[config.mk]
export PLATFORM = ihp-sg13g2
export DESIGN_NAME = io_master_seq
export DESIGN_NICKNAME = d
export VERILOG_FILES = /design/src/rtl/io_master_seq.sv
export SDC_FILE = /design/constraint.sdc
export NUM_CORES = 1
export LEC_CHECK = 0
export ABC_AREA = 0
export BUFFER_PORTS_ARGS = -buffer_cell sg13g2_buf_2
export CAP_MARGIN = 40
export CORE_MARGIN = 20
export CORE_UTILIZATION = 44
export CTS_BUF_LIST = sg13g2_buf_4
export CTS_CLUSTER_DIAMETER = 150
export CTS_CLUSTER_SIZE = 8
export DETAILED_ROUTE_END_ITERATION = 6
export PLACE_DENSITY = 0.8
export SYNTH_ARGS = -nofsm -noshare
export SYNTH_HDL_FRONTEND = slang
export SYNTH_SLANG_ARGS = --single-unit
[constraint.sdc]
create_clock -name AClkH -period 2.1 [get_ports AClkH]
set_input_delay 0.21 -clock AClkH [delete_from_list [all_inputs] [get_ports AClkH]]
set_output_delay 0.21 -clock AClkH [all_outputs]
set_load 0.05 [all_outputs]
[src/rtl/io_master_seq.sv]
// io_master_seq: IO-bus initiator issuing single/burst client requests as one-hot-sized IO-bus beats
// Ports: AClkH/AResetHN/AClkHEn clocking; AReq* burst request; AWrData* write beats;
//        ARsp* one response per beat; AIo* bus address/data/size and responder ack/err; ABusy not idle
module io_master_seq #(
  parameter int CBurstW     = 8,
  parameter bit CAddrStepEn = 1'b1
) (
  input  logic               AClkH,
  input  logic               AResetHN,
  input  logic               AClkHEn,
  input  logic               AReqValid,
  output logic               AReqReady,
  input  logic               AReqWr,
  input  logic [1:0]         AReqSize,
  input  logic [15:0]        AReqAddr,
  input  logic [CBurstW-1:0] AReqCnt,
  input  logic               AWrDataValid,
  output logic               AWrDataReady,
  input  logic [63:0]        AWrData,
  output logic               ARspValid,
  input  logic               ARspReady,
  output logic [63:0]        ARspData,
  output logic               ARspErr,
  output logic               ARspLast,
  output logic [15:0]        AIoAddr,
  output logic [63:0]        AIoMosi,
  output logic [3:0]         AIoWrSize,
  output logic [3:0]         AIoRdSize,
  input  logic [63:0]        AIoMiso,
  input  logic               AIoAddrAck,
  input  logic               AIoAddrErr,
  output logic               ABusy
);
  typedef enum logic [1:0] {IDLE, WDATA, ACCESS, RESP} state_t;
  state_t state_q, state_d;
  logic armed_q, armed_d;
  logic wr_q, wr_d;
  logic [1:0] size_q, size_d;
  logic [15:0] addr_q, addr_d;
  logic [CBurstW-1:0] rem_q, rem_d;
  logic [63:0] data_q, data_d;
  logic err_q, err_d;
  logic [63:0] mask;
  logic [3:0] onehot;
  logic last, acc;
  always_comb begin
    mask = size_q == 2'd0 ? 64'hFF : size_q == 2'd1 ? 64'hFFFF : size_q == 2'd2 ? 64'hFFFF_FFFF : '1;
    onehot = 4'b0001 << size_q;
    last = rem_q == '0 || err_q;
    acc = state_q == ACCESS;
    state_d = state_q;
    armed_d = 1'b1;
    wr_d = wr_q;
    size_d = size_q;
    addr_d = addr_q;
    rem_d = rem_q;
    data_d = data_q;
    err_d = err_q;
    if (state_q == IDLE && armed_q && AReqValid) begin
      wr_d = AReqWr;
      size_d = AReqSize;
      addr_d = AReqAddr;
      rem_d = AReqCnt;
      state_d = AReqWr ? WDATA : ACCESS;
    end
    if (state_q == WDATA && AWrDataValid) begin
      data_d = AWrData & mask;
      state_d = ACCESS;
    end
    if (acc) begin
      data_d = wr_q ? '0 : AIoMiso & mask;
      err_d = !AIoAddrAck || AIoAddrErr;
      state_d = RESP;
    end
    if (state_q == RESP && ARspReady) begin
      state_d = last ? IDLE : wr_q ? WDATA : ACCESS;
      rem_d = last ? rem_q : rem_q - 1'b1;
      addr_d = (last || !CAddrStepEn) ? addr_q : addr_q + (16'd1 << size_q);
    end
  end
  always_ff @(posedge AClkH or negedge AResetHN)
    if (!AResetHN) begin
      state_q <= IDLE;
      armed_q <= 1'b0;
      wr_q <= 1'b0;
      size_q <= '0;
      addr_q <= '0;
      rem_q <= '0;
      data_q <= '0;
      err_q <= 1'b0;
    end else if (AClkHEn) begin
      state_q <= state_d;
      armed_q <= armed_d;
      wr_q <= wr_d;
      size_q <= size_d;
      addr_q <= addr_d;
      rem_q <= rem_d;
      data_q <= data_d;
      err_q <= err_d;
    end
  assign AReqReady = armed_q && state_q == IDLE;
  assign AWrDataReady = state_q == WDATA;
  assign ARspValid = state_q == RESP;
  assign ARspData = ARspValid ? data_q : '0;
  assign ARspErr = ARspValid && err_q;
  assign ARspLast = ARspValid && last;
  assign AIoAddr = acc ? addr_q : '0;
  assign AIoMosi = acc && wr_q ? data_q : '0;
  assign AIoWrSize = acc && wr_q ? onehot : '0;
  assign AIoRdSize = acc && !wr_q ? onehot : '0;
  assign ABusy = state_q != IDLE;
endmodule

==> flow_summary.yaml, run 1 <==
clock_tree:
  cts_tree: "done"
  numClockSinks: 95
  cts_root_buf: "buf_4"
  htree_levels: 4
  clock_latency_ns: 0.30
  path_clk_slew_ns: 0.05
  clock_path_buffers: 2
  cts-buffers-inserted: 17
  cts_setup_buffers: 0
grt:
  gr-usage-all-layers_pct: 10.5
  grt_max_degree: 17
  grt_overflow: 0
  grt_pass1_wl_um: 46700
  grt_pass1_vias: 6589
  grt_antenna_before_repair: 0
sta:
  rsz0062_at_grt: "false"
  worst_hold_slack_ns: 0.0706
  min_period_ns: 1.91
  setup_viol: 0
  worstMarginPinSlew_ns: 0.451
  final_max_slew_viol_count: 0
  fin_setup_tns_ns: 0
  fin_crit_sh_pct: 91.0
  fmax_mhz: 524
  relSlewSlack_pct: 82.0
  skew_ns: 0.0109
  drv_fanout: 1
  hold_violations: 0
route:
  vias_per_cell: 5.63
  num_vias: 6578
  drt_iter0_drc: 299
  drt_pass1_iterations: 4
  wire_per_inst_um: 27.7
  routed_wl_um: 32300
  drc_errors: 0
  ant_nets: 0
placement:
  dpl-instance-area_mm2: 0.0140
  io_buffers: 320
  place_hpwl_um: 27300
  globalplace.congestion: 0.588
synthesis:
  synth.distinct_cells: 32
  yosysTopAreaCell: "dfrbpq_1"
  avgSynthCellArea_um2: 13.9
  synthTopCellsByArea: "dfrbpq_1 42%, and2_1 11%, o21ai_1 6.5%"
  synth_common_cells: "131 x and2_1, 95 x dfrbpq_1, 85 x nor2_1, 79 x o21ai_1, 77 x a21oi_1"
  syn_area_mm2: 0.0111
  synth_most_common_cell: "and2_1"
  synthDominantCellAreaShare_pct: 42.0
  synthFlopType: "dfrbpq_1"
  ys_ff_latch: 95
  synth_cells: 794
  ys_warn_count: 1
  synth_nets: 957
  yosysSeqAreaShare_pct: 42.0
worst_hold_path:
  hold_path_end: "size_q[0]"
  min_from: "AReqSize[0]"
  whs_path_depth: 3
  min_path_type: "primary input to register"
status:
  violations: "max-fanout violations"
  outcome: "finished, violations left"
setup_path:
  reg2regPathDepth: 8
  cp-start-kind: "register"
  cp.arrival_ns: 1.70
  crit_fanout: 8
  timing.rr.end: "rem_q[7]"
  crit_required_ns: 1.89
  worst_setup_path_end_kind: "primary output"
  crit-reg2reg-launch: "state_q[0]"
  path_class: "register to primary output"
  r2r_slack_ns: 0.40
cells_and_area:
  synthToLayoutAreaGrowth_pct: 28.8
  nets: 1332
  n_antenna_cell: 0
  fin_util_pct: 58.1
  drive_above_1_share_pct: 30.0
  stdcell_area_mm2: 0.0143
die:
  die_w_um: 199
  die_h_um: 199
  rows: 41
  pin_count: 321
  dieArea_mm2: 0.0395
  initial_core_util_pct: 45.1
  tapCellCount: 0
  core-area_mm2: 0.0245
pwr:
  p_sw_uw: 3830
  power_density_mw_per_mm2: 639
  ir_worst_vdd_mv: 6.79
  p_leak_uw: 0.710
  internal_power_uw: 5280
  combPwrFrac_pct: 48.9
  seq_power_share_pct: 43.5
  swShare_pct: 42.0
  pwr-share-clk_pct: 7.6
job:
  maxCapViolations: 0
## logic make-up (layout without fill, tap and decap cells)
family | count (synthesis) | after routing | synth area share (%)
buffers and inverters | 119 | 493 | 9.24
flip-flops | 95 | 95 | 42.0
multiplexers | 12 | 12 | 1.97
AND/OR/NAND/NOR | 356 | 356 | 28.2
AO/OA/AOI/OAI | 212 | 212 | 18.6
## power groups by stage
stage | sequential [uW] | clock (uW) | combinational (uW)
2_1_floorplan | 3800 | 0 | 3330
3_3_place_gp | 3980 | 0 | 4390
3_5_place_dp | 3990 | 0 | 4450
4_1_cts | 3960 | 711 | 4470
5_1_grt | 4040 | 774 | 4820
6_report | 3960 | 693 | 4460
## repair_timing
action                                  CTS  global route
resized for setup                         0             1
endpoints found under the setup margin    0            24
hold buffers                              0             0
## critical path, cell delays in order, from the launching register on
cell and delay [ns]:
dfrbpq_1 0.22, buf_1 0.16, nor2b_2 0.18, and2_1 0.22, buf_1 0.18, buf_1 0.18, and2_1 0.12, buf_2 0.15
## cells in the final DEF (no fill, tap or decap)
| cell type | Yosys | routed |
|---|---|---|
| a21o_1 | 5 | 5 |
| a21oi_1 | 77 | 77 |
| a21oi_2 | 2 | 2 |
| a221oi_1 | 4 | 4 |
| a22oi_1 | 45 | 45 |
| and2_1 | 131 | 131 |
| and3_1 | 3 | 3 |
| and4_1 | 4 | 4 |
| buf_1 | 36 | 105 |
| buf_2 | 22 | 326 |
| buf_4 | 11 | 17 |
| dfrbpq_1 | 95 | 95 |
| inv_1 | 44 | 45 |
| mux2_1 | 12 | 12 |
| nand2_1 | 40 | 40 |
| nand2b_1 | 20 | 20 |
| nand2b_2 | 1 | 1 |
| nand3_1 | 26 | 26 |
| nand3b_1 | 9 | 9 |
| nand4_1 | 6 | 6 |
| nor2_1 | 85 | 85 |
| nor2_2 | 1 | 1 |
| nor2b_1 | 5 | 4 |
| nor2b_2 | 0 | 1 |
| nor3_1 | 13 | 13 |
| nor3_2 | 1 | 1 |
| nor4_1 | 5 | 5 |
| nor4_2 | 1 | 1 |
| o21ai_1 | 79 | 79 |
| or2_1 | 4 | 4 |
| or4_1 | 1 | 1 |
## how the worst max path moves through the flow
| stage | startpoint | to | cells past startpoint |
|---|---|---|---|
| final | state_q[1] | AIoMosi[42] | 7 |
| after detailed placement | state_q[1] | AIoMosi[42] | 7 |
| after floorplan | state_q[1] | AIoRdSize[0] | 5 |
| after CTS | state_q[1] | AIoMosi[42] | 7 |
| after global placement | state_q[1] | AIoMosi[42] | 7 |
| after global routing | state_q[1] | AIoMosi[42] | 7 |
## per-stage QoR
step,power (uW),setup WS (ns),cells
floorplan,7130,0.662,794
global placement,8370,0.517,1150
detailed placement,8440,0.448,1150
CTS,9140,0.101,1168
global route,9630,0.00113,1168
finish,9110,0.190,1168
## area by class of cell
type | instances | area (um2)
clock inverters | 1 | 5.44
multi-input cells | 580 | 5400
fillers | 1453 | 10300
inverters | 44 | 240
repair buffers | 431 | 3720
clock buffers | 17 | 247
flip-flops and latches | 95 | 4650
## registers in the layout (all words and copies together), names as in the netlist
| signal | cells |
|---|---|
| addr_q | 16 |
| armed_q | 1 |
| data_q | 64 |
| err_q | 1 |
| rem_q | 8 |
| size_q | 2 |
| state_q | 2 |
| wr_q | 1 |
## layer usage
layer / share of wire (%) / global-route usage (%) / wire, um
Metal3: 46 / 17.2 / 14900
Metal4: 2.0 / 0.306 / 657
Metal5: 0 / 0 / 0
Metal2: 52 / 25.3 / 16800
Power figures use the tool's default switching activity.
==> inputs of run 2 (changes only) <==
==> constraint.sdc (replaced) <==
create_clock -name AClkH -period 2.1 [get_ports AClkH]
set_input_delay 0.315 -clock AClkH [delete_from_list [all_inputs] [get_ports AClkH]]
set_output_delay 0.315 -clock AClkH [all_outputs]
set_load 0.05 [all_outputs]
==> run 2 against run 1 <==
  * The flow still finishes with violations (max-fanout violations)
  * Flip-flop and latch count is the same
  * Hold slack gained 0.10 ns
  * Die area is the same
  * Cell count grew 0.43%
  * Global-route usage grew 0.16 points
  * Worst setup slack lost 0.016 ns
  * Routed wire length grew 0.89%
  * Non-clock buffer count grew 5
  * Count of clock-buffer cells in the layout is the same
  * Maximum frequency shrank 0.82%
  * Cell area grew 0.70%
  * Clock skew shrank 0.0061 ns
  * Critical path type unchanged
  * Critical endpoint is now AIoAddr[10]
  * Largest power group unchanged
==> flow_summary.yaml, run 2 (synthesized netlist as in run 1, its figures left out) <==
setup_path:
  cp_common_cell: "buf_1"
  cp.arrival_ns: 1.61
  critPathTopFamily: "buffers and inverters"
  critical_path.startpoint: "state_q[0]"
  r2r_slack_ns: 0.42
  crit_chain: "buf_1, nand2b_1, buf_1, buf_1, buf_1, nor2_1, buf_2"
  worst_setup_path_end_kind: "primary output"
  cpMaxStageDelayCell: "dfrbpq_1"
  worst-path-buf-inv: 5
  crit_fanout: 8
  reg2regPathDepth: 7
  slowest_delay_ns: 0.24
  path_class: "register to primary output"
  timing.rr.end: "addr_q[10]"
  crit-reg2reg-launch: "size_q[1]"
  endpoint: "AIoAddr[10]"
  cp-start-kind: "register"
  crit_required_ns: 1.78
  cp.depth: 7
sta:
  hold_violations: 0
  worst_slack_ns: 0.174
  relSlewSlack_pct: 80.8
  final_max_slew_viol_count: 0
  fmax_mhz: 519
  skew_ns: 0.00481
  fin_setup_tns_ns: 0
  setup_viol: 0
  fin_crit_sh_pct: 91.7
  drv_fanout: 1
  rsz0062_at_grt: "false"
  min_period_ns: 1.93
  worstMarginPinSlew_ns: 0.481
clock_tree:
  cts-buffers-inserted: 17
  path_clk_slew_ns: 0.05
  cts_tree: "done"
  cts_setup_buffers: 0
  numClockSinks: 95
  cts_resized: 0
  clock_path_buffers: 2
  clock_latency_ns: 0.30
  cts_root_buf: "buf_4"
  htree_levels: 4
  cts_hold_buf: 0
route:
  drc_errors: 0
  ant_nets: 0
  routed_wl_um: 32600
  drt_iter0_drc: 339
  vias_per_cell: 5.82
  drt_pass1_iterations: 5
  num_vias: 6821
  wire_per_inst_um: 27.8
cells_and_area:
  multi_input_area_mm2: 0.00539
  largest_register: "data_q"
  layout.cells.most_common_list: "327 x buf_2, 131 x and2_1, 105 x buf_1"
  nets: 1337
  ff_latch_area_mm2: 0.00465
  num-fill-cells: 1415
  drive_above_1_share_pct: 30.2
  n_antenna_cell: 0
  largestRegisters: "data_q x64, addr_q x16, rem_q x8"
  synthToLayoutAreaGrowth_pct: 29.7
  largest_reg_flops: 64
  final_common_cell: "buf_2"
grt:
  grt_pass1_wl_um: 47500
  grt_overflow: 0
  gr-usage-all-layers_pct: 10.6
  grt_pass1_vias: 6686
  grt_antenna_before_repair: 0
  grt_max_degree: 17
placement:
  globalplace.congestion: 0.592
  io_buffers: 320
  place_ws_ns: 0.486
  place_hpwl_um: 27500
pwr:
  ir_worst_vdd_mv: 11.9
  power_density_mw_per_mm2: 638
  p_leak_uw: 0.710
status:
  outcome: "finished, violations left"
  violations: "max-fanout violations"
worst_hold_path:
  min_path_type: "primary input to register"
die:
  die_h_um: 199
  core-area_mm2: 0.0245
  pin_count: 321
  tapCellCount: 0
  dieArea_mm2: 0.0395
  rows: 41
  die_w_um: 199
  initial_core_util_pct: 45.1
job:
  maxCapViolations: 0
## run 2: cell count changes in the layout (fill, tap and decap cells not counted), sizes merged
cell and change:
buf +5
## run 2: area by class of cell
cell class              instances  area share (%)
clock buffers                  17            1.72
clock inverters                 1          0.0379
inverters                      44            1.67
multi-input cells             580            37.6
flip-flops and latches         95            32.4
repair buffers                436            26.6
## run 2: worst min-delay path by stage
stage                           start        end  slack, ns  cells after the start
final                     AReqSize[1]  size_q[1]       0.18                      3
after global placement       rem_q[7]   rem_q[7]       0.30                      2
after CTS                 AReqSize[1]  size_q[1]       0.15                      3
after detailed placement     rem_q[7]   rem_q[7]       0.29                      2
after floorplan              rem_q[7]   rem_q[7]       0.27                      2
after global routing      AReqSize[0]  size_q[0]       0.13                      3
## run 2: stage by stage
stage	cells	area [um2]	utilization, %	total power, uW	hold slack (ns)
floorplan	794	11100	-	7130	0.273
global placement	1155	14100	57.5	8400	0.298
detailed placement	1155	14100	57.5	8480	0.293
CTS	1173	14400	58.5	9180	0.155
global route	1173	14400	58.5	9670	0.134
finish	1173	14400	58.5	9170	0.175
## run 2: metal layers
layer / GRT usage [%] / routed length (um)
Metal5: 0 / 3
Metal4: 0 / 837
Metal3: 17.3 / 14900
Metal2: 26.3 / 16800
## run 2: tightest hold or removal path: cells and delay by family
kind | cells | cell delay (ns)
AOI/OAI and AO/OA | 1 | 0.04
and+or+nand+nor | 1 | 0.03
buffers and inverters | 1 | 0.06
## run 2: power by group
part / internal [uW] / switching, uW
clock network: 297 / 390
logic: 1510 / 3010
registers: 3520 / 441
total: 5330 / 3840
